`config.mk`:
```
export PLATFORM = ihp-sg13g2
export DESIGN_NAME = game_controller_flat
export DESIGN_NICKNAME = d
export VERILOG_FILES = /design/src/rtl/go_pkg.sv /design/src/rtl/game_controller_if.sv /design/src/rtl/board_compare.sv /design/src/rtl/game_controller.sv /design/src/flat_wrapper.sv
export SDC_FILE = /design/constraint.sdc
export NUM_CORES = 1
export LEC_CHECK = 0
export BUFFER_PORTS_ARGS = -buffer_cell sg13g2_buf_4
export CORE_ASPECT_RATIO = 1.4
export CORE_MARGIN = 30
export CORE_UTILIZATION = 32
export DETAILED_ROUTE_END_ITERATION = 12
export PLACE_DENSITY_LB_ADDON = 0.2
export SETUP_SLACK_MARGIN = 0.02
export SLEW_MARGIN = 20
export SYNTH_ARGS = -nofsm -noshare
export SYNTH_HDL_FRONTEND = slang
export SYNTH_HIERARCHICAL = 1
export SYNTH_SLANG_ARGS = --single-unit
```
`constraint.sdc`:
```
create_clock -name clk_in -period 3.2 [get_ports clk_in]
set_input_delay 0.32 -clock clk_in [delete_from_list [all_inputs] [get_ports clk_in]]
set_output_delay 0.32 -clock clk_in [all_outputs]
set_load 0.02 [all_outputs]
```
`src/rtl/go_pkg.sv`:
```
// Shared Go definitions: cell encodings, board type, controller state encoding.
// Cell lookup helpers are used by game_controller for legality and suicide tests.
package go_pkg;

    localparam int BOARD_N = 9;

    typedef logic [1:0] cell_t;

    localparam cell_t EMPTY = 2'b00;
    localparam cell_t BLACK = 2'b01;
    localparam cell_t WHITE = 2'b10;

    typedef cell_t [BOARD_N-1:0][BOARD_N-1:0] board_t;

    typedef enum logic [6:0] {
        S_IDLE   = 7'b0000001,
        S_ISSUE  = 7'b0000010,
        S_WAIT   = 7'b0000100,
        S_CHECK  = 7'b0001000,
        S_COMMIT = 7'b0010000,
        S_REJECT = 7'b0100000,
        S_OVER   = 7'b1000000
    } gc_state_e;

    // Mux-based lookup so out-of-range coordinates read as EMPTY instead of X.
    function automatic cell_t get_cell(board_t b, logic [3:0] row, logic [3:0] col);
        cell_t v;
        v = EMPTY;
        for (int r = 0; r < BOARD_N; r++) begin
            for (int c = 0; c < BOARD_N; c++) begin
                if (row == 4'(r) && col == 4'(c)) v = b[r][c];
            end
        end
        return v;
    endfunction

    function automatic cell_t own_colour(logic turn);
        return turn ? WHITE : BLACK;
    endfunction

endpackage

```
`src/rtl/game_controller_if.sv`:
```
// Player and board-update-stage signals of the Go game controller.
interface game_controller_if;
    import go_pkg::*;

    logic       place_in;
    logic       pass_in;
    logic [7:0] cursor_in;
    board_t     upd_board;
    logic       upd_ready;

    board_t     board_bus;
    logic       turn;
    logic [7:0] move_out;
    logic       start_flag;
    logic       move_reject;
    logic       game_over;

    modport master (
        output place_in, pass_in, cursor_in, upd_board, upd_ready,
        input  board_bus, turn, move_out, start_flag, move_reject, game_over
    );

    modport slave (
        input  place_in, pass_in, cursor_in, upd_board, upd_ready,
        output board_bus, turn, move_out, start_flag, move_reject, game_over
    );

endinterface

```
`src/rtl/board_compare.sv`:
```
// Combinational whole-board equality, one comparator per cell.
module board_compare
    import go_pkg::*;
(
    input  board_t a,
    input  board_t b,
    output logic   eq
);

    logic [BOARD_N*BOARD_N-1:0] cell_eq;

    for (genvar r = 0; r < BOARD_N; r++) begin : g_row
        for (genvar c = 0; c < BOARD_N; c++) begin : g_col
            assign cell_eq[r*BOARD_N+c] = (a[r][c] == b[r][c]);
        end
    end

    assign eq = &cell_eq;

endmodule

```
`src/rtl/game_controller.sv`:
```
// Go move sequencer: validates placements, hands them to the update stage, commits results.
// Define KO_CHECK_EN to keep the previous board and refuse ko recaptures.
module game_controller
    import go_pkg::*;
#(
    parameter int PASS_LIMIT = 2,
    parameter int BOARD_N    = go_pkg::BOARD_N
)(
    input  logic              clk_in,
    input  logic              rst_in,
    game_controller_if.slave  gc
);

    localparam int              CNT_W = $clog2(PASS_LIMIT + 1);
    localparam logic [CNT_W-1:0] LIM  = CNT_W'(PASS_LIMIT);
    localparam logic [4:0]       N_LIM = 5'(BOARD_N);

    gc_state_e        state, state_nxt;
    board_t           board_q, cand_q;
    logic             turn_q;
    logic [7:0]       move_q;
    logic [CNT_W-1:0] pass_cnt;

    logic in_range, place_ok, place_bad, pass_go, pass_last, own_ok, ko_hit;

    always_comb begin
        in_range  = ({1'b0, gc.cursor_in[7:4]} < N_LIM) && ({1'b0, gc.cursor_in[3:0]} < N_LIM);
        place_ok  = gc.place_in && in_range &&
                    (get_cell(board_q, gc.cursor_in[7:4], gc.cursor_in[3:0]) == EMPTY);
        place_bad = gc.place_in && !place_ok;
        // A simultaneous place takes priority over the pass.
        pass_go   = gc.pass_in && !gc.place_in;
        pass_last = (pass_cnt >= LIM - CNT_W'(1));
        own_ok    = (get_cell(cand_q, move_q[7:4], move_q[3:0]) == own_colour(turn_q));
    end

`ifdef KO_CHECK_EN
    board_t prev_q;

    board_compare u_ko (
        .a  (cand_q),
        .b  (prev_q),
        .eq (ko_hit)
    );
`else
    assign ko_hit = 1'b0;
`endif

    always_ff @(posedge clk_in) begin
        if (rst_in) state <= S_IDLE;
        else        state <= state_nxt;
    end

    always_comb begin
        state_nxt = state;
        case (state)
            S_IDLE: begin
                if (place_ok)                  state_nxt = S_ISSUE;
                else if (place_bad)            state_nxt = S_REJECT;
                else if (pass_go && pass_last) state_nxt = S_OVER;
            end
            S_ISSUE:  state_nxt = S_WAIT;
            S_WAIT:   if (gc.upd_ready) state_nxt = S_CHECK;
            S_CHECK:  state_nxt = (!own_ok || ko_hit) ? S_REJECT : S_COMMIT;
            S_COMMIT: state_nxt = S_IDLE;
            S_REJECT: state_nxt = S_IDLE;
            S_OVER:   state_nxt = S_OVER;
            default:  state_nxt = S_IDLE;
        endcase
    end

    always_comb begin
        gc.start_flag  = 1'b0;
        gc.move_reject = 1'b0;
        gc.game_over   = 1'b0;
        case (state)
            S_ISSUE:  gc.start_flag  = 1'b1;
            S_REJECT: gc.move_reject = 1'b1;
            S_OVER:   gc.game_over   = 1'b1;
            default:  ;
        endcase
    end

    always_ff @(posedge clk_in) begin
        if (rst_in) begin
            board_q  <= '0;
            cand_q   <= '0;
            turn_q   <= 1'b0;
            move_q   <= '0;
            pass_cnt <= '0;
`ifdef KO_CHECK_EN
            prev_q   <= '0;
`endif
        end else begin
            case (state)
                S_IDLE: begin
                    if (place_ok) begin
                        move_q <= gc.cursor_in;
                    end else if (pass_go) begin
                        turn_q <= ~turn_q;
                        if (pass_cnt != LIM) pass_cnt <= pass_cnt + CNT_W'(1);
                    end
                end
                S_WAIT: if (gc.upd_ready) cand_q <= gc.upd_board;
                S_COMMIT: begin
`ifdef KO_CHECK_EN
                    prev_q   <= board_q;
`endif
                    board_q  <= cand_q;
                    turn_q   <= ~turn_q;
                    pass_cnt <= '0;
                end
                default: ;
            endcase
        end
    end

    assign gc.board_bus = board_q;
    assign gc.turn      = turn_q;
    assign gc.move_out  = move_q;

endmodule

```
`src/flat_wrapper.sv`:
```
// flat-port wrapper written by rule: the top's interface ports become plain ports
module game_controller_flat import go_pkg::*;
#(
    parameter int PASS_LIMIT = 2,
    parameter int BOARD_N    = go_pkg::BOARD_N
)
  (clk_in, rst_in, gc_place_in, gc_pass_in, gc_cursor_in, gc_upd_board, gc_upd_ready, gc_board_bus, gc_turn, gc_move_out, gc_start_flag, gc_move_reject, gc_game_over);
  game_controller_if gc_i ();
  input  logic clk_in;
  input  logic rst_in;
  input wire logic [$bits(gc_i.place_in)-1:0] gc_place_in;
  input wire logic [$bits(gc_i.pass_in)-1:0] gc_pass_in;
  input wire logic [$bits(gc_i.cursor_in)-1:0] gc_cursor_in;
  input wire logic [$bits(gc_i.upd_board)-1:0] gc_upd_board;
  input wire logic [$bits(gc_i.upd_ready)-1:0] gc_upd_ready;
  output wire logic [$bits(gc_i.board_bus)-1:0] gc_board_bus;
  output wire logic [$bits(gc_i.turn)-1:0] gc_turn;
  output wire logic [$bits(gc_i.move_out)-1:0] gc_move_out;
  output wire logic [$bits(gc_i.start_flag)-1:0] gc_start_flag;
  output wire logic [$bits(gc_i.move_reject)-1:0] gc_move_reject;
  output wire logic [$bits(gc_i.game_over)-1:0] gc_game_over;
  assign gc_i.place_in = gc_place_in;
  assign gc_i.pass_in = gc_pass_in;
  assign gc_i.cursor_in = gc_cursor_in;
  assign gc_i.upd_board = gc_upd_board;
  assign gc_i.upd_ready = gc_upd_ready;
  assign gc_board_bus = gc_i.board_bus;
  assign gc_turn = gc_i.turn;
  assign gc_move_out = gc_i.move_out;
  assign gc_start_flag = gc_i.start_flag;
  assign gc_move_reject = gc_i.move_reject;
  assign gc_game_over = gc_i.game_over;
  game_controller #(.PASS_LIMIT(PASS_LIMIT), .BOARD_N(BOARD_N)) u_core (.clk_in(clk_in), .rst_in(rst_in), .gc(gc_i));
endmodule
```
`ihp-sg13g2_excerpts/config.mk`:
```
# Excerpt of ihp-sg13g2/config.mk
# A value set with ?= is a default, which the design's own settings replace.
export DONT_USE_CELLS += \
sg13g2_lgcp_1 \
sg13g2_sighold \
sg13g2_slgcp_1 \
sg13g2_dfrbp_2
export IO_PLACER_V ?= Metal2
export IO_PLACER_H ?= Metal3
export CORE_MARGIN ?= 17.5
export PLACE_DENSITY ?= 0.65
export MIN_ROUTING_LAYER    ?= Metal2
export MAX_ROUTING_LAYER    ?= Metal5
```
`ihp-sg13g2_excerpts/tech.lef`:
```
# Excerpt of ihp-sg13g2/lef/sg13g2_tech.lef
LAYER Metal2
  TYPE ROUTING ;
  DIRECTION VERTICAL ;
  PITCH 0.48 ;
  WIDTH 0.20 ;
END Metal2
LAYER Metal3
  TYPE ROUTING ;
  DIRECTION HORIZONTAL ;
  PITCH 0.42 ;
  WIDTH 0.20 ;
END Metal3
LAYER Metal4
  TYPE ROUTING ;
  DIRECTION VERTICAL ;
  PITCH 0.48 ;
  WIDTH 0.20 ;
END Metal4
LAYER Metal5
  TYPE ROUTING ;
  DIRECTION HORIZONTAL ;
  PITCH 0.42 ;
  WIDTH 0.20 ;
END Metal5
# Excerpt of ihp-sg13g2/lef/sg13g2_stdcell.lef
SITE CoreSite
  CLASS CORE ;
  SIZE 0.48 BY 3.78 ;
END CoreSite
```
`ihp-sg13g2_excerpts/setRC.tcl`:
```
# Excerpt of ihp-sg13g2/setRC.tcl
# Resistance in kohm and capacitance in pF, per um of wire. Final timing uses extracted values instead.
set_layer_rc -layer Metal2 -resistance 2.53519E-03 -capacitance 1.69121E-04
set_layer_rc -layer Metal3 -resistance 1.54329E-03 -capacitance 1.82832E-04
set_layer_rc -layer Metal4 -resistance 6.31424E-04 -capacitance 1.66454E-04
set_layer_rc -layer Metal5 -resistance 6.84051E-04 -capacitance 8.57431E-05
set_wire_rc -signal -resistance 2.07259E-03 -capacitance 1.73072E-04
set_wire_rc -clock -resistance 2.48603E-03 -capacitance 1.44812E-04
```
`ihp-sg13g2_excerpts/cells.lib`:
```
/* Parts of the Liberty data used for synthesis and timing (excerpt, values as in the source). It
   holds, for a selection of cell families, the type with the most instances after synthesis of the
   first run. Some cells of the worst setup path after layout of the first run are included. Some of
   that path's arcs have their delay table, in full. Further tables are examples, with their first
   few index points only. Everything else is left out. */
/* ihp-sg13g2/lib/sg13g2_stdcell_typ_1p20V_25C.lib */
library (sg13g2_stdcell_typ_1p20V_25C) {
  delay_model : table_lookup;
  capacitive_load_unit (1,pf);
  leakage_power_unit : "1pW";
  time_unit : "1ns";
  voltage_unit : "1V";
  nom_temperature : 25;
  nom_voltage : 1.2;
  operating_conditions (sg13g2_stdcell_typ_1p20V_25C) {
    process : 1;
    temperature : 25;
    voltage : 1.2;
  }
  lu_table_template (TIMING_DELAY_7x7ds1) {
    variable_1 : input_net_transition;
    variable_2 : total_output_net_capacitance;
  }
  power_lut_template (passive_POWER_7x1ds1) {
    variable_1 : input_transition_time;
  }
  cell (sg13g2_a21oi_1) {
    area : 9.072;
    cell_leakage_power : 114.477;
    pin (Y) {
      direction : "output";
      function : "!((A1*A2)+B1)";
    }
    pin (A1) {
      direction : "input";
      capacitance : 0.00301392;
      rise_capacitance : 0.00298592;
      fall_capacitance : 0.00304192;
    }
    pin (A2) {
      direction : "input";
      capacitance : 0.00304949;
      rise_capacitance : 0.00309582;
      fall_capacitance : 0.00300316;
    }
    pin (B1) {
      direction : "input";
      capacitance : 0.00287829;
      rise_capacitance : 0.0029488;
      fall_capacitance : 0.00280779;
    }
  }
  cell (sg13g2_a21oi_2) {
    area : 14.5152;
    pin (Y) {
      direction : "output";
      function : "!((A1*A2)+B1)";
      timing () {
        related_pin : "A1";
        timing_sense : negative_unate;
        timing_type : combinational;
        cell_fall (TIMING_DELAY_7x7ds1) {
          index_1 ("0.0186, 0.0966, 0.174, 0.3294, 0.6408, 1.263, 2.5074");
          index_2 ("0.001, 0.0468, 0.078, 0.1296, 0.216, 0.36, 0.6");
          values ( \
            "0.0360945, 0.133629, 0.197825, 0.303535, 0.480483, 0.774502, 1.26474", \
            "0.0637239, 0.17566, 0.240317, 0.346135, 0.522742, 0.817585, 1.30751", \
            "0.0806653, 0.212489, 0.280869, 0.38807, 0.564745, 0.85905, 1.34941", \
            "0.103948, 0.270867, 0.350547, 0.467041, 0.647822, 0.942339, 1.43191", \
            "0.136403, 0.357858, 0.45845, 0.598073, 0.801582, 1.10925, 1.60085", \
            "0.179835, 0.48178, 0.614215, 0.795996, 1.04603, 1.40259, 1.93011", \
            "0.237309, 0.647697, 0.831107, 1.07427, 1.40553, 1.85557, 2.48591" \
          );
        }
      }
    }
    pin (A1) {
      direction : "input";
      capacitance : 0.00581304;
      rise_capacitance : 0.00575811;
      fall_capacitance : 0.00586796;
    }
    pin (A2) {
      direction : "input";
      capacitance : 0.00608028;
      rise_capacitance : 0.00617136;
      fall_capacitance : 0.0059892;
    }
    pin (B1) {
      direction : "input";
      capacitance : 0.00564011;
      rise_capacitance : 0.00578165;
      fall_capacitance : 0.00549856;
    }
  }
  cell (sg13g2_buf_1) {
    area : 7.2576;
    cell_leakage_power : 110.317;
    pin (X) {
      direction : "output";
      function : "A";
    }
    pin (A) {
      direction : "input";
      capacitance : 0.00226339;
      rise_capacitance : 0.00229273;
      fall_capacitance : 0.00223405;
    }
  }
  cell (sg13g2_dfrbpq_1) {
    area : 48.9888;
    cell_leakage_power : 510.516;
    pin (Q) {
      direction : "output";
      function : "IQ";
    }
    pin (CLK) {
      direction : "input";
      capacitance : 0.00276968;
      rise_capacitance : 0.00296935;
      fall_capacitance : 0.00253673;
      internal_power () {
        rise_power (passive_POWER_7x1ds1) {
          index_1 ("0.0186, 0.0966");
          values ( \
            "0.0110468, 0.0106605" \
          );
        }
      }
    }
    pin (D) {
      direction : "input";
      capacitance : 0.00141962;
      rise_capacitance : 0.00140953;
      fall_capacitance : 0.00142972;
    }
    pin (RESET_B) {
      direction : "input";
      capacitance : 0.00508666;
      rise_capacitance : 0.00509659;
      fall_capacitance : 0.00507838;
    }
    ff (IQ,IQN) {
      clear : "RESET_B'";
      clocked_on : "CLK";
      next_state : "D";
    }
  }
  cell (sg13g2_nand2_1) {
    area : 7.2576;
    cell_leakage_power : 81.2456;
    pin (Y) {
      direction : "output";
      function : "!(A*B)";
    }
    pin (A) {
      direction : "input";
      capacitance : 0.00288593;
      rise_capacitance : 0.00292764;
      fall_capacitance : 0.00284422;
    }
    pin (B) {
      direction : "input";
      capacitance : 0.00297812;
      rise_capacitance : 0.00309603;
      fall_capacitance : 0.0028602;
    }
  }
  cell (sg13g2_o21ai_1) {
    area : 9.072;
    cell_leakage_power : 126.64;
    pin (Y) {
      direction : "output";
      function : "!((A1+A2)*B1)";
    }
    pin (A1) {
      direction : "input";
      capacitance : 0.00337155;
      rise_capacitance : 0.00346418;
      fall_capacitance : 0.00327892;
    }
    pin (A2) {
      direction : "input";
      capacitance : 0.0033406;
      rise_capacitance : 0.00352754;
      fall_capacitance : 0.00315366;
    }
    pin (B1) {
      direction : "input";
      capacitance : 0.00320963;
      rise_capacitance : 0.00329962;
      fall_capacitance : 0.00311964;
    }
  }
  cell (sg13g2_or4_1) {
    area : 14.5152;
    pin (X) {
      direction : "output";
      function : "(A+B+C+D)";
      timing () {
        related_pin : "A";
        timing_sense : positive_unate;
        timing_type : combinational;
        cell_fall (TIMING_DELAY_7x7ds1) {
          index_1 ("0.0186, 0.0966, 0.174, 0.3294, 0.6408, 1.263, 2.5074");
          index_2 ("0.001, 0.0234, 0.039, 0.0648, 0.108, 0.18, 0.3");
          values ( \
            "0.186325, 0.273292, 0.314355, 0.376627, 0.47518, 0.635858, 0.90263", \
            "0.21251, 0.299456, 0.341238, 0.403, 0.501472, 0.662333, 0.928837", \
            "0.231399, 0.318971, 0.360401, 0.422785, 0.520952, 0.681753, 0.948369", \
            "0.259576, 0.349301, 0.391453, 0.454151, 0.552887, 0.713769, 0.980452", \
            "0.297874, 0.392412, 0.436033, 0.500334, 0.599201, 0.760749, 1.0277", \
            "0.342544, 0.448359, 0.494647, 0.560988, 0.661532, 0.823234, 1.09098", \
            "0.390952, 0.517973, 0.570618, 0.642783, 0.748923, 0.912335, 1.18113" \
          );
        }
      }
    }
    pin (A) {
      direction : "input";
      capacitance : 0.00258785;
      rise_capacitance : 0.00260102;
      fall_capacitance : 0.00257468;
    }
    pin (B) {
      direction : "input";
      capacitance : 0.00249715;
      rise_capacitance : 0.00253225;
      fall_capacitance : 0.00246206;
    }
    pin (C) {
      direction : "input";
      capacitance : 0.00246439;
      rise_capacitance : 0.00251537;
      fall_capacitance : 0.00241342;
    }
    pin (D) {
      direction : "input";
      capacitance : 0.00238229;
      rise_capacitance : 0.00248657;
      fall_capacitance : 0.00227801;
    }
  }
}
```
## Cells and area after synthesis of the first run, for the excerpt's cell types

Instances and area:

| cell type | number | total area (sq um) |
|---|---|---|
| nand2_1 | 693 | 5029.5 |
| a21oi_1 | 357 | 3238.7 |
| dfrbpq_1 | 342 | 16754.2 |
| buf_1 | 99 | 718.5 |
| o21ai_1 | 54 | 489.9 |
| a21oi_2 | 8 | 116.1 |
| or4_1 | 3 | 43.5 |
| other types (32) | 592 | 6787.6 |
| total | 2148 | 33178.0 |

## Cell delays on the worst setup path of the routed design of the first run

Extracted parasitics: loads include the wires, and delays are computed at the effective capacitance, not at the whole load.

- Kind: input -> register
- Arrival at the input port: 0.3200 ns

Arcs:

| cell type | timing arc | edges | wire delay to the input (ns) | input slew (ns) | fanout | output load (pF) | cell delay (ns) | arrival at the output (ns) |
|---|---|---|---|---|---|---|---|---|
| buf_4 | A to X | rise to rise | 0.0001 | 0.0002 | 7 | 0.0460 | 0.0969 | 0.4170 |
| buf_1 | A to X | rise to rise | 0.0014 | 0.0599 | 8 | 0.0651 | 0.2479 | 0.6663 |
| buf_1 | A to X | rise to rise | 0.0014 | 0.2689 | 8 | 0.0399 | 0.2360 | 0.9037 |
| nor2b_1 | A to Y | rise to fall | 0.0001 | 0.1683 | 7 | 0.0335 | 0.1795 | 1.0834 |
| and2_1 | B to X | fall to fall | 0.0002 | 0.1343 | 3 | 0.0165 | 0.1492 | 1.2327 |
| a22oi_1 | B2 to Y | fall to rise | 0.0002 | 0.0620 | 1 | 0.0094 | 0.1154 | 1.3483 |
| o21ai_1 | A2 to Y | rise to fall | 0.0001 | 0.1171 | 1 | 0.0040 | 0.0809 | 1.4293 |
| or4_1 | A to X | fall to fall | 0.0000 | 0.0473 | 2 | 0.0140 | 0.2462 | 1.6755 |
| nor4_2 | B to Y | fall to rise | 0.0001 | 0.0773 | 1 | 0.0038 | 0.1426 | 1.8183 |
| and4_1 | D to X | rise to rise | 0.0000 | 0.1164 | 4 | 0.0291 | 0.2728 | 2.0911 |
| buf_1 | A to X | rise to rise | 0.0002 | 0.1352 | 7 | 0.0292 | 0.1758 | 2.2671 |
| nand2b_1 | A_N to Y | rise to rise | 0.0005 | 0.1252 | 1 | 0.0090 | 0.1169 | 2.3845 |
| a21oi_2 | A1 to Y | rise to fall | 0.0001 | 0.0761 | 1 | 0.0020 | 0.0587 | 2.4433 |

- Arrival time: 2.4433 ns
- Data required time: 3.3597 ns
- Slack: 0.9164 ns

==> impl_metrics.csv, run 1 <==
group,metric,value,unit
synthesis,synth-seq-area-share,0.505,
worst_hold_path,hp-class,"in2reg",
layout,stdcell_count,2926,
timing,post-route-min-period,2.28,ns
synthesis,yosys.area_share.simple,0.265,
detailed_routing,dr_total_vias,18000,
die,rows,100,
detailed_routing,dr.first_iter.drc_count,1478,
clock_network,cts_setup_buffers,0,
clock_network,root_buffer,"buf_16",
global_routing,gr-total-overflow,0,
synthesis,synth-compound-area-share,0.140,
clock_network,hold_buffers,0,
detailed_routing,wl_per_cell,41.5,um
global_routing,grt.total_usage,0.106,
timing,max_slew_margin,0.695,
global_routing,grt_pass1_vias,18000,
clock_network,clk_latency,0.29,ns
timing,slew_viol_final,0,
outcome,outcome,"finished, final reports clean",
synthesis,syn_avg_cell_area,15.4,um2
synthesis,synth_comb_area_leader,"simple AND/OR/NAND/NOR gates",
detailed_routing,drc_errors,0,
timing,worstMarginPinSlew,0.764,ns
critical_path,start_kind,"input port",
layout,fillerInstances,6430,
die,die_h,441,um
synthesis,yosys_warnings,4,
critical_path,required,3.36,ns
synthesis,synthXorXnorAreaFrac,0.000875,
global_routing,grt_pass1_wl,166000,um
critical_path,worstSetupEndpointType,"flop",
run,maxCapViolCount,0,
critical_path,critPathKind,"in2reg",
die,start_util,0.323,
clock_network,clk_path_buf_depth,3,
global_routing,grt_start_max_net_pins,9,
placement,place_inst,2867,
detailed_routing,ant_nets,0,
timing,drv_fanout,0,
die,fp.dieArea,0.146,mm2
placement,dpl.hpwl,104000,um
timing,hold_violations,0,
detailed_routing,vias_per_cell,6.15,
placement,gp_congestion,0.606,
layout,nets,3096,
timing,grt_setup_unrepaired,"false",
timing,timing.fmax,0.438,GHz
layout,syn2layout_area_growth,28.1,%
layout,final_common_cell,"nand2_1",
clock_network,cts_tree,"done",
synthesis,synthMuxAreaShare,0.00935,
detailed_routing,drt-pass1-iter-count,5,
synthesis,synth.distinct_cells,39,
pwr,irDropWorstVdd,15800,uV
clock_network,cts_buffers,52,
synthesis,ys_ff_latch,342,
detailed_routing,finalWirelength,121000,um
layout,final_cell_mix,"693 x nand2_1, 357 x a21oi_1, 350 x buf_4",
die,pin_count,349,
clock_network,path_clk_slew,0.03,ns
pwr,power_density,240,mW/mm2
timing,setup-violations-final,0,
die,taps,0,
global_routing,grt_antenna_before_repair,0,
placement,portBuffers,348,
die,core,0.103,mm2
layout,drive_gt1_frac,0.151,
clock_network,cts.repair.resized,0,
timing,period_share,0.714,
synthesis,synth_ff_type,"dfrbpq_1",
timing,skew,0.00977,ns
synthesis,syn_area,0.0332,mm2
critical_path,critPathMaxFanout,8,
pwr,p_leak,3980,nW
pwr,total_power,10.2,mW
clock_network,cts_sinks,342,
timing,finalSetupTns,0,ns
clock_network,h-tree-depth,3,
critical_path,critPathArrivalTime,2.44,ns
synthesis,synth_cells,2148,
die,die_w,332,um
==> synthesized netlist by cell type (all sizes together), types with 16 or more instances <==
library cell | n | area share
nor2b | 31 | 0.0088
inv | 16 | 0.0026
o21ai | 54 | 0.015
and2 | 43 | 0.012
nand2b | 18 | 0.0049
nor2 | 30 | 0.0068
a22oi | 50 | 0.016
nand3 | 136 | 0.037
a21oi | 365 | 0.10
mux2 | 17 | 0.0094
buf | 209 | 0.078
nand4 | 27 | 0.0089
dfrbpq | 342 | 0.50
or2 | 19 | 0.0052
nand2 | 696 | 0.15
nand3b | 18 | 0.0069
==> final timing paths <==
| path | start | end | slack [ns] | depth (start not counted) |
|---|---|---|---|---|
| min reg2reg | u_core/cand_q[4] | u_core/gc.board_bus[4] | 0.32 | 2 |
| max reg2reg | u_core/gc.move_out[7] | u_core/state[5] | 0.93 | 11 |
| max | gc_cursor_in[5] | u_core/gc.move_out[6] | 0.92 | 13 |
| min | gc_upd_board[61] | u_core/cand_q[61] | 0.20 | 3 |
==> area by class of cell <==
class	count	area (um2)	share of cell area
sequential	342	16800	0.394
multi-input combinational	1580	13800	0.324
timing repair buffer	587	6820	0.160
clock buffer	57	2590	0.0608
tie	342	2480	0.0584
inverter	16	87.1	0.00205
clock inverter	1	7.26	0.000171
antenna	1	5.44	0.000128
==> cells by family (layout without fill, tap and decap cells) <==
group	after synthesis	after routing
xor+xnor	2	2
buf+inv	225	661
simple gates	1074	1074
compound gates	487	487
flops	342	342
mux	17	17
other cells	1	343
==> routing by layer <==
layer / wire length (um) / GRT usage / vias up
Metal1: - / - / 8741
Metal3: 57100 / 0.178 / 869
Metal4: 7800 / 0.00895 / 71
Metal5: 680 / 0.00102 / -
Metal2: 55800 / 0.241 / 8327
==> state kept, by name, indices dropped and copies added (netlist names) <==
register	count
u_core/gc.move_out	8
u_core/cand_q	162
u_core/gc.board_bus	162
u_core/gc.turn	1
u_core/pass_cnt	2
u_core/state	7
==> power by group <==
part | internal (mW) | total, mW | switching, mW
combinational | 0.169 | 0.419 | 0.250
clock | 2.59 | 3.96 | 1.36
sequential | 5.81 | 5.82 | 0.0104
total | 8.57 | 10.2 | 1.62
==> worst max-delay path, cell delays in order <==
cell and delay [ns]:
buf_4 0.10, buf_1 0.25, buf_1 0.24, nor2b_1 0.18, and2_1 0.15, a22oi_1 0.12
o21ai_1 0.08, or4_1 0.25, nor4_2 0.14, and4_1 0.27, buf_1 0.18, nand2b_1 0.12
a21oi_2 0.06
==> through the flow <==
| step | instance area, um2 | util | hold slack, ns | setup slack (ns) |
|---|---|---|---|---|
| 2_1_floorplan | 35700 | - | 0.281 | 1.45 |
| 3_3_place_gp | 39900 | 0.389 | 0.306 | 0.791 |
| 3_5_place_dp | 39900 | 0.389 | 0.311 | 0.718 |
| 5_1_grt | 42500 | 0.414 | 0.104 | 0.791 |
| 4_1_cts | 42500 | 0.414 | 0.116 | 0.968 |
| 6_report | 42500 | 0.414 | 0.200 | 0.916 |
No activity file was read; power rests on OpenSTA's default activity.
==> run 2: changes to the inputs <==
==> constraint.sdc (replaced) <==
create_clock -name clk_in -period 2.2 [get_ports clk_in]
set_input_delay 0.22 -clock clk_in [delete_from_list [all_inputs] [get_ports clk_in]]
set_output_delay 0.22 -clock clk_in [all_outputs]
set_load 0.02 [all_outputs]
==> impl_metrics.csv, run 2 (synthesis gave the netlist of run 1 again) <==
group,metric,value,unit
detailed_routing,dr_total_vias,18100,
clock_network,path_clk_slew,0.03,ns
timing,hold_violations,0,
die,core,0.103,mm2
clock_network,cts_sinks,342,
critical_path,worstSetupEndpointType,"flop",
detailed_routing,dr.first_iter.drc_count,1432,
placement,post-place-ws,0.0113,ns
layout,syn2layout_area_growth,29.5,%
die,start_util,0.323,
detailed_routing,vias_per_cell,6.10,
placement,place_inst,2906,
clock_network,cts_setup_buffers,0,
die,die_h,441,um
global_routing,grt_pass1_wl,165000,um
clock_network,root_buffer,"buf_16",
layout,final_common_cell,"nand2_1",
critical_path,critPathArrivalTime,2.28,ns
timing,setup-violations-final,0,
global_routing,grt.total_usage,0.105,
die,pin_count,349,
critical_path,start_kind,"flop",
detailed_routing,wl_per_cell,40.8,um
outcome,violations,"max-fanout violations",
timing,drv_fanout,2,
clock_network,cts_buffers,52,
timing,period_share,0.963,
run,maxCapViolCount,0,
critical_path,cp-startpoint,"u_core/gc.move_out[5]",
timing,post-route-min-period,2.12,ns
timing,slew_viol_final,0,
clock_network,clk_latency,0.29,ns
die,die_w,332,um
layout,drive_gt1_frac,0.158,
critical_path,critPathMaxFanout,7,
placement,dpl.hpwl,104000,um
placement,gp_congestion,0.594,
layout,nets,3135,
timing,timing.fmax,0.472,GHz
layout,fin_util,0.418,
pwr,p_leak,3950,nW
clock_network,clk_path_buf_depth,3,
timing,finalSetupTns,0,ns
pwr,power_density,345,mW/mm2
worst_hold_path,hp-class,"in2reg",
timing,skew,0.0113,ns
critical_path,r2r-start,"u_core/gc.move_out[5]",
critical_path,required,2.36,ns
global_routing,grt_start_max_net_pins,9,
global_routing,grt_antenna_before_repair,0,
pwr,irDropWorstVdd,17300,uV
clock_network,cts_tree,"done",
timing,worstMarginPinSlew,0.706,ns
layout,stdcell_count,2969,
global_routing,gr-total-overflow,0,
worst_hold_path,min-delay-start,"rst_in",
global_routing,grt_pass1_vias,18100,
timing,grt_setup_unrepaired,"false",
die,fp.dieArea,0.146,mm2
detailed_routing,drc_errors,0,
layout,final_cell_mix,"693 x nand2_1, 358 x buf_4, 357 x a21oi_1",
critical_path,critPathKind,"reg2reg",
clock_network,h-tree-depth,3,
detailed_routing,finalWirelength,121000,um
die,rows,100,
outcome,outcome,"finished, violations left",
timing,setup_ws,0.0817,ns
detailed_routing,drt-pass1-iter-count,6,
timing,max_slew_margin,0.718,
placement,portBuffers,348,
die,taps,0,
detailed_routing,ant_nets,0,
==> run 2: cell types whose count changed in the layout (fill, tap and decap cells not counted), sizes merged <==
cell | previous run | this run
buf | 644 | 683
antennanp | 1 | 5
==> run 2: cell type report <==
cell class	count	area [um2]
inverter	16	87.1
antenna	5	27.2
clock buffer	57	2590
fill	6455	59700
tie	342	2480
timing repair buffer	626	7250
multi-input combinational	1580	13800
clock inverter	1	7.26
sequential	342	16800
==> run 2: timing repair <==
action | in CTS | in global routing
gates resized for setup | 1 | 3
pin swaps | 0 | 3
endpoints found under the setup margin | 1 | 2
hold buffers | 0 | 0
==> run 2: power by group <==
group	switching (mW)	internal [mW]
Sequential	0.0143	8.45
Combinational	0.363	0.259
Clock	1.97	3.77
==> run 2: final timing paths <==
| kind | end | slack [ns] | depth (start not counted) |
|---|---|---|---|
| min reg2reg | u_core/gc.board_bus[132] | 0.32 | 2 |
| max | u_core/state[5] | 0.08 | 11 |
| min | u_core/gc.board_bus[157] | 0.1 | 2 |
| max reg2reg | u_core/state[5] | 0.08 | 11 |
==> run 2: stage by stage <==
stage / instance area [um2] / power (mW) / hold WS, ns
3_5_place_dp: 40300 / 9.13 / 0.308
5_1_grt: 42900 / 15.1 / 0.0303
6_report: 43000 / 14.8 / 0.0993
2_1_floorplan: 35700 / 8.89 / 0.281
4_1_cts: 42900 / 14.8 / 0.0383
3_3_place_gp: 40300 / 9.13 / 0.305
==> run 2: worst max-delay path: stages, from the launching register on <==
cell,delay [ns]
dfrbpq_1,0.29
nor2b_1,0.15
buf_1,0.15
and2_2,0.18
a22oi_1,0.18
a21oi_1,0.12
nor3_1,0.19
nand4_1,0.29
buf_2,0.15
and2_1,0.07
mux2_2,0.13
o21ai_1,0.08
==> run 2: layer usage <==
| metal | part of all wire | vias up | wire (um) | global-route usage |
|---|---|---|---|---|
| Metal3 | 0.47 | 800 | 57500 | 0.177 |
| Metal1 | - | 8834 | - | - |
| Metal2 | 0.46 | 8436 | 56000 | 0.242 |
| Metal5 | 0.0028 | - | 338 | 0.000601 |
| Metal4 | 0.060 | 33 | 7230 | 0.00666 |
==> run 3: changes to the inputs <==
--- a/config.mk
+++ b/config.mk
@@ -10,6 +10,7 @@
 export CORE_MARGIN = 30
 export CORE_UTILIZATION = 32
 export DETAILED_ROUTE_END_ITERATION = 12
+export MAX_ROUTING_LAYER = Metal4
 export PLACE_DENSITY_LB_ADDON = 0.2
 export SETUP_SLACK_MARGIN = 0.02
 export SLEW_MARGIN = 20
==> constraint.sdc (replaced) <==
create_clock -name clk_in -period 2.3 [get_ports clk_in]
set_input_delay 0.23 -clock clk_in [delete_from_list [all_inputs] [get_ports clk_in]]
set_output_delay 0.23 -clock clk_in [all_outputs]
set_load 0.02 [all_outputs]
==> impl_metrics.csv, run 3 (synthesis gave the netlist of run 1 again) <==
group,metric,value,unit
pwr,power_density,330,mW/mm2
timing,slew_viol_final,0,
global_routing,grt_antenna_before_repair,0,
die,core,0.103,mm2
clock_network,cts.repair.resized,0,
detailed_routing,drt-pass1-iter-count,5,
timing,worstMarginPinSlew,0.797,ns
outcome,outcome,"finished, final reports clean",
pwr,clockPowerShare,0.386,
clock_network,cts_tree,"done",
critical_path,reg2reg_depth,11,
global_routing,grt.total_usage,0.147,
clock_network,root_buffer,"buf_16",
critical_path,critPathMaxFanout,7,
critical_path,critPathSlowestCell,"dfrbpq_1",
die,start_util,0.323,
critical_path,worstSetupEndpointType,"flop",
die,taps,0,
timing,hold_violations,0,
worst_hold_path,whs_path_depth,3,
layout,final_common_cell,"nand2_1",
timing,max_slew_margin,0.682,
clock_network,clk_path_buf_depth,3,
detailed_routing,finalWirelength,122000,um
layout,nets,3133,
pwr,switching_share,0.158,
die,die_w,332,um
layout,syn2layout_area_growth,29.3,%
placement,gp_congestion,0.743,
clock_network,clk_latency,0.30,ns
layout,final_cell_mix,"693 x nand2_1, 359 x buf_4, 357 x a21oi_1",
clock_network,cts_buffers,52,
clock_network,path_clk_slew,0.03,ns
critical_path,start_kind,"flop",
die,die_h,441,um
layout,fillerInstances,6506,
pwr,total_power,14.2,mW
clock_network,hold_buffers,0,
detailed_routing,dr.first_iter.drc_count,1372,
layout,antenna_cells,0,
die,fp.dieArea,0.146,mm2
critical_path,slowest_delay,0.32,ns
clock_network,cts_sinks,342,
pwr,p_leak,3940,nW
layout,fin_util,0.418,
timing,skew,0.00966,ns
detailed_routing,vias_per_cell,6.06,
global_routing,gr-total-overflow,0,
detailed_routing,wl_per_cell,41.1,um
critical_path,ff2ff_setup_slack,0.13,ns
global_routing,grt_pass1_wl,167000,um
pwr,p_int,11.9,mW
clock_network,h-tree-depth,3,
run,maxCapViolCount,0,
critical_path,r2r_end,"u_core/state[5]",
timing,setup-violations-final,0,
clock_network,cts_setup_buffers,0,
pwr,comb_power_share,0.043,
timing,post-route-min-period,2.17,ns
pwr,p_seq_frac,0.571,
timing,grt_setup_unrepaired,"false",
timing,period_share,0.943,
layout,stdcell_count,2962,
critical_path,critPathKind,"reg2reg",
detailed_routing,dr_total_vias,17900,
worst_hold_path,hold_end,"u_core/cand_q[26]",
die,rows,100,
worst_hold_path,hp-class,"in2reg",
timing,timing.fmax,0.461,GHz
placement,place_inst,2904,
critical_path,critPathArrivalTime,2.34,ns
pwr,switchingPower,2.25,mW
timing,drv_fanout,0,
timing,finalSetupTns,0,ns
die,pin_count,349,
global_routing,grt_pass1_vias,18400,
placement,portBuffers,348,
layout,drive_gt1_frac,0.158,
global_routing,grt_start_max_net_pins,9,
placement,dpl.hpwl,104000,um
pwr,irDropWorstVdd,6490,uV
critical_path,required,2.47,ns
critical_path,r2r-start,"u_core/gc.move_out[7]",
critical_path,path_cells,"buf_1 -> nor2b_1 -> and2_1 -> a221oi_1 -> nand4_1 -> a221oi_1 -> nand4_1 -> buf_2 -> and2_1 -> mux2_2 -> o21ai_1",
detailed_routing,ant_nets,0,
detailed_routing,drc_errors,0,
worst_hold_path,min-delay-start,"gc_upd_board[26]",
==> run 3: per-stage QoR <==
| step | hold slack, ns | instance area [um2] | worst slack (ns) |
|---|---|---|---|
| detailed placement | 0.315 | 40300 | 0.0267 |
| global route | 0.0471 | 42900 | 0.0393 |
| finish | 0.103 | 42900 | 0.130 |
| CTS | 0.0404 | 42900 | 0.198 |
| global placement | 0.310 | 40300 | 0.0407 |
| floorplan | 0.281 | 35700 | 0.625 |
==> run 3: worst max-delay path: cells and delay by family, from the launching register on <==
kind | cells | cell delay [ns]
flip-flops | 1 | 0.32
buffers and inverters | 2 | 0.39
AND/OR/NAND/NOR | 5 | 0.75
multiplexers | 1 | 0.14
AO/OA/AOI/OAI | 3 | 0.44
==> run 3: power groups by stage <==
| stage | clock network [mW] | registers (mW) | logic, mW |
|---|---|---|---|
| after floorplan | 0 | 8.16 | 0.344 |
| after global placement | 0 | 8.16 | 0.583 |
| after detailed placement | 0 | 8.16 | 0.586 |
| after CTS | 5.51 | 8.09 | 0.589 |
| after global routing | 5.71 | 8.09 | 0.654 |
| final | 5.48 | 8.09 | 0.608 |
==> run 3: final cells by class <==
class,instances,area [um2],share of cell area
flip-flops and latches,342,16800,0.390
tie cells,342,2480,0.0578
clock inverters,1,7.26,0.000169
repair buffers,624,7240,0.169
multi-input cells,1580,13800,0.321
inverters,16,87.1,0.00203
clock buffers,57,2590,0.0602
==> run 3: worst max path at each step <==
stage,startpoint,end,cells after the start
floorplan,u_core/gc.move_out[4],u_core/state[5],13
global placement,gc_cursor_in[4],u_core/gc.move_out[7],12
detailed placement,gc_cursor_in[4],u_core/gc.move_out[7],12
CTS,u_core/gc.move_out[7],u_core/state[4],11
global route,u_core/gc.move_out[7],u_core/state[4],11
finish,u_core/gc.move_out[7],u_core/state[5],11
==> run 3: routing by layer <==
metal	vias up	routed length [um]	GRT usage
Metal4	0	6930	0.00778
Metal2	8485	57100	0.246
Metal5	-	0	-
Metal1	8808	-	-
Metal3	655	57700	0.179
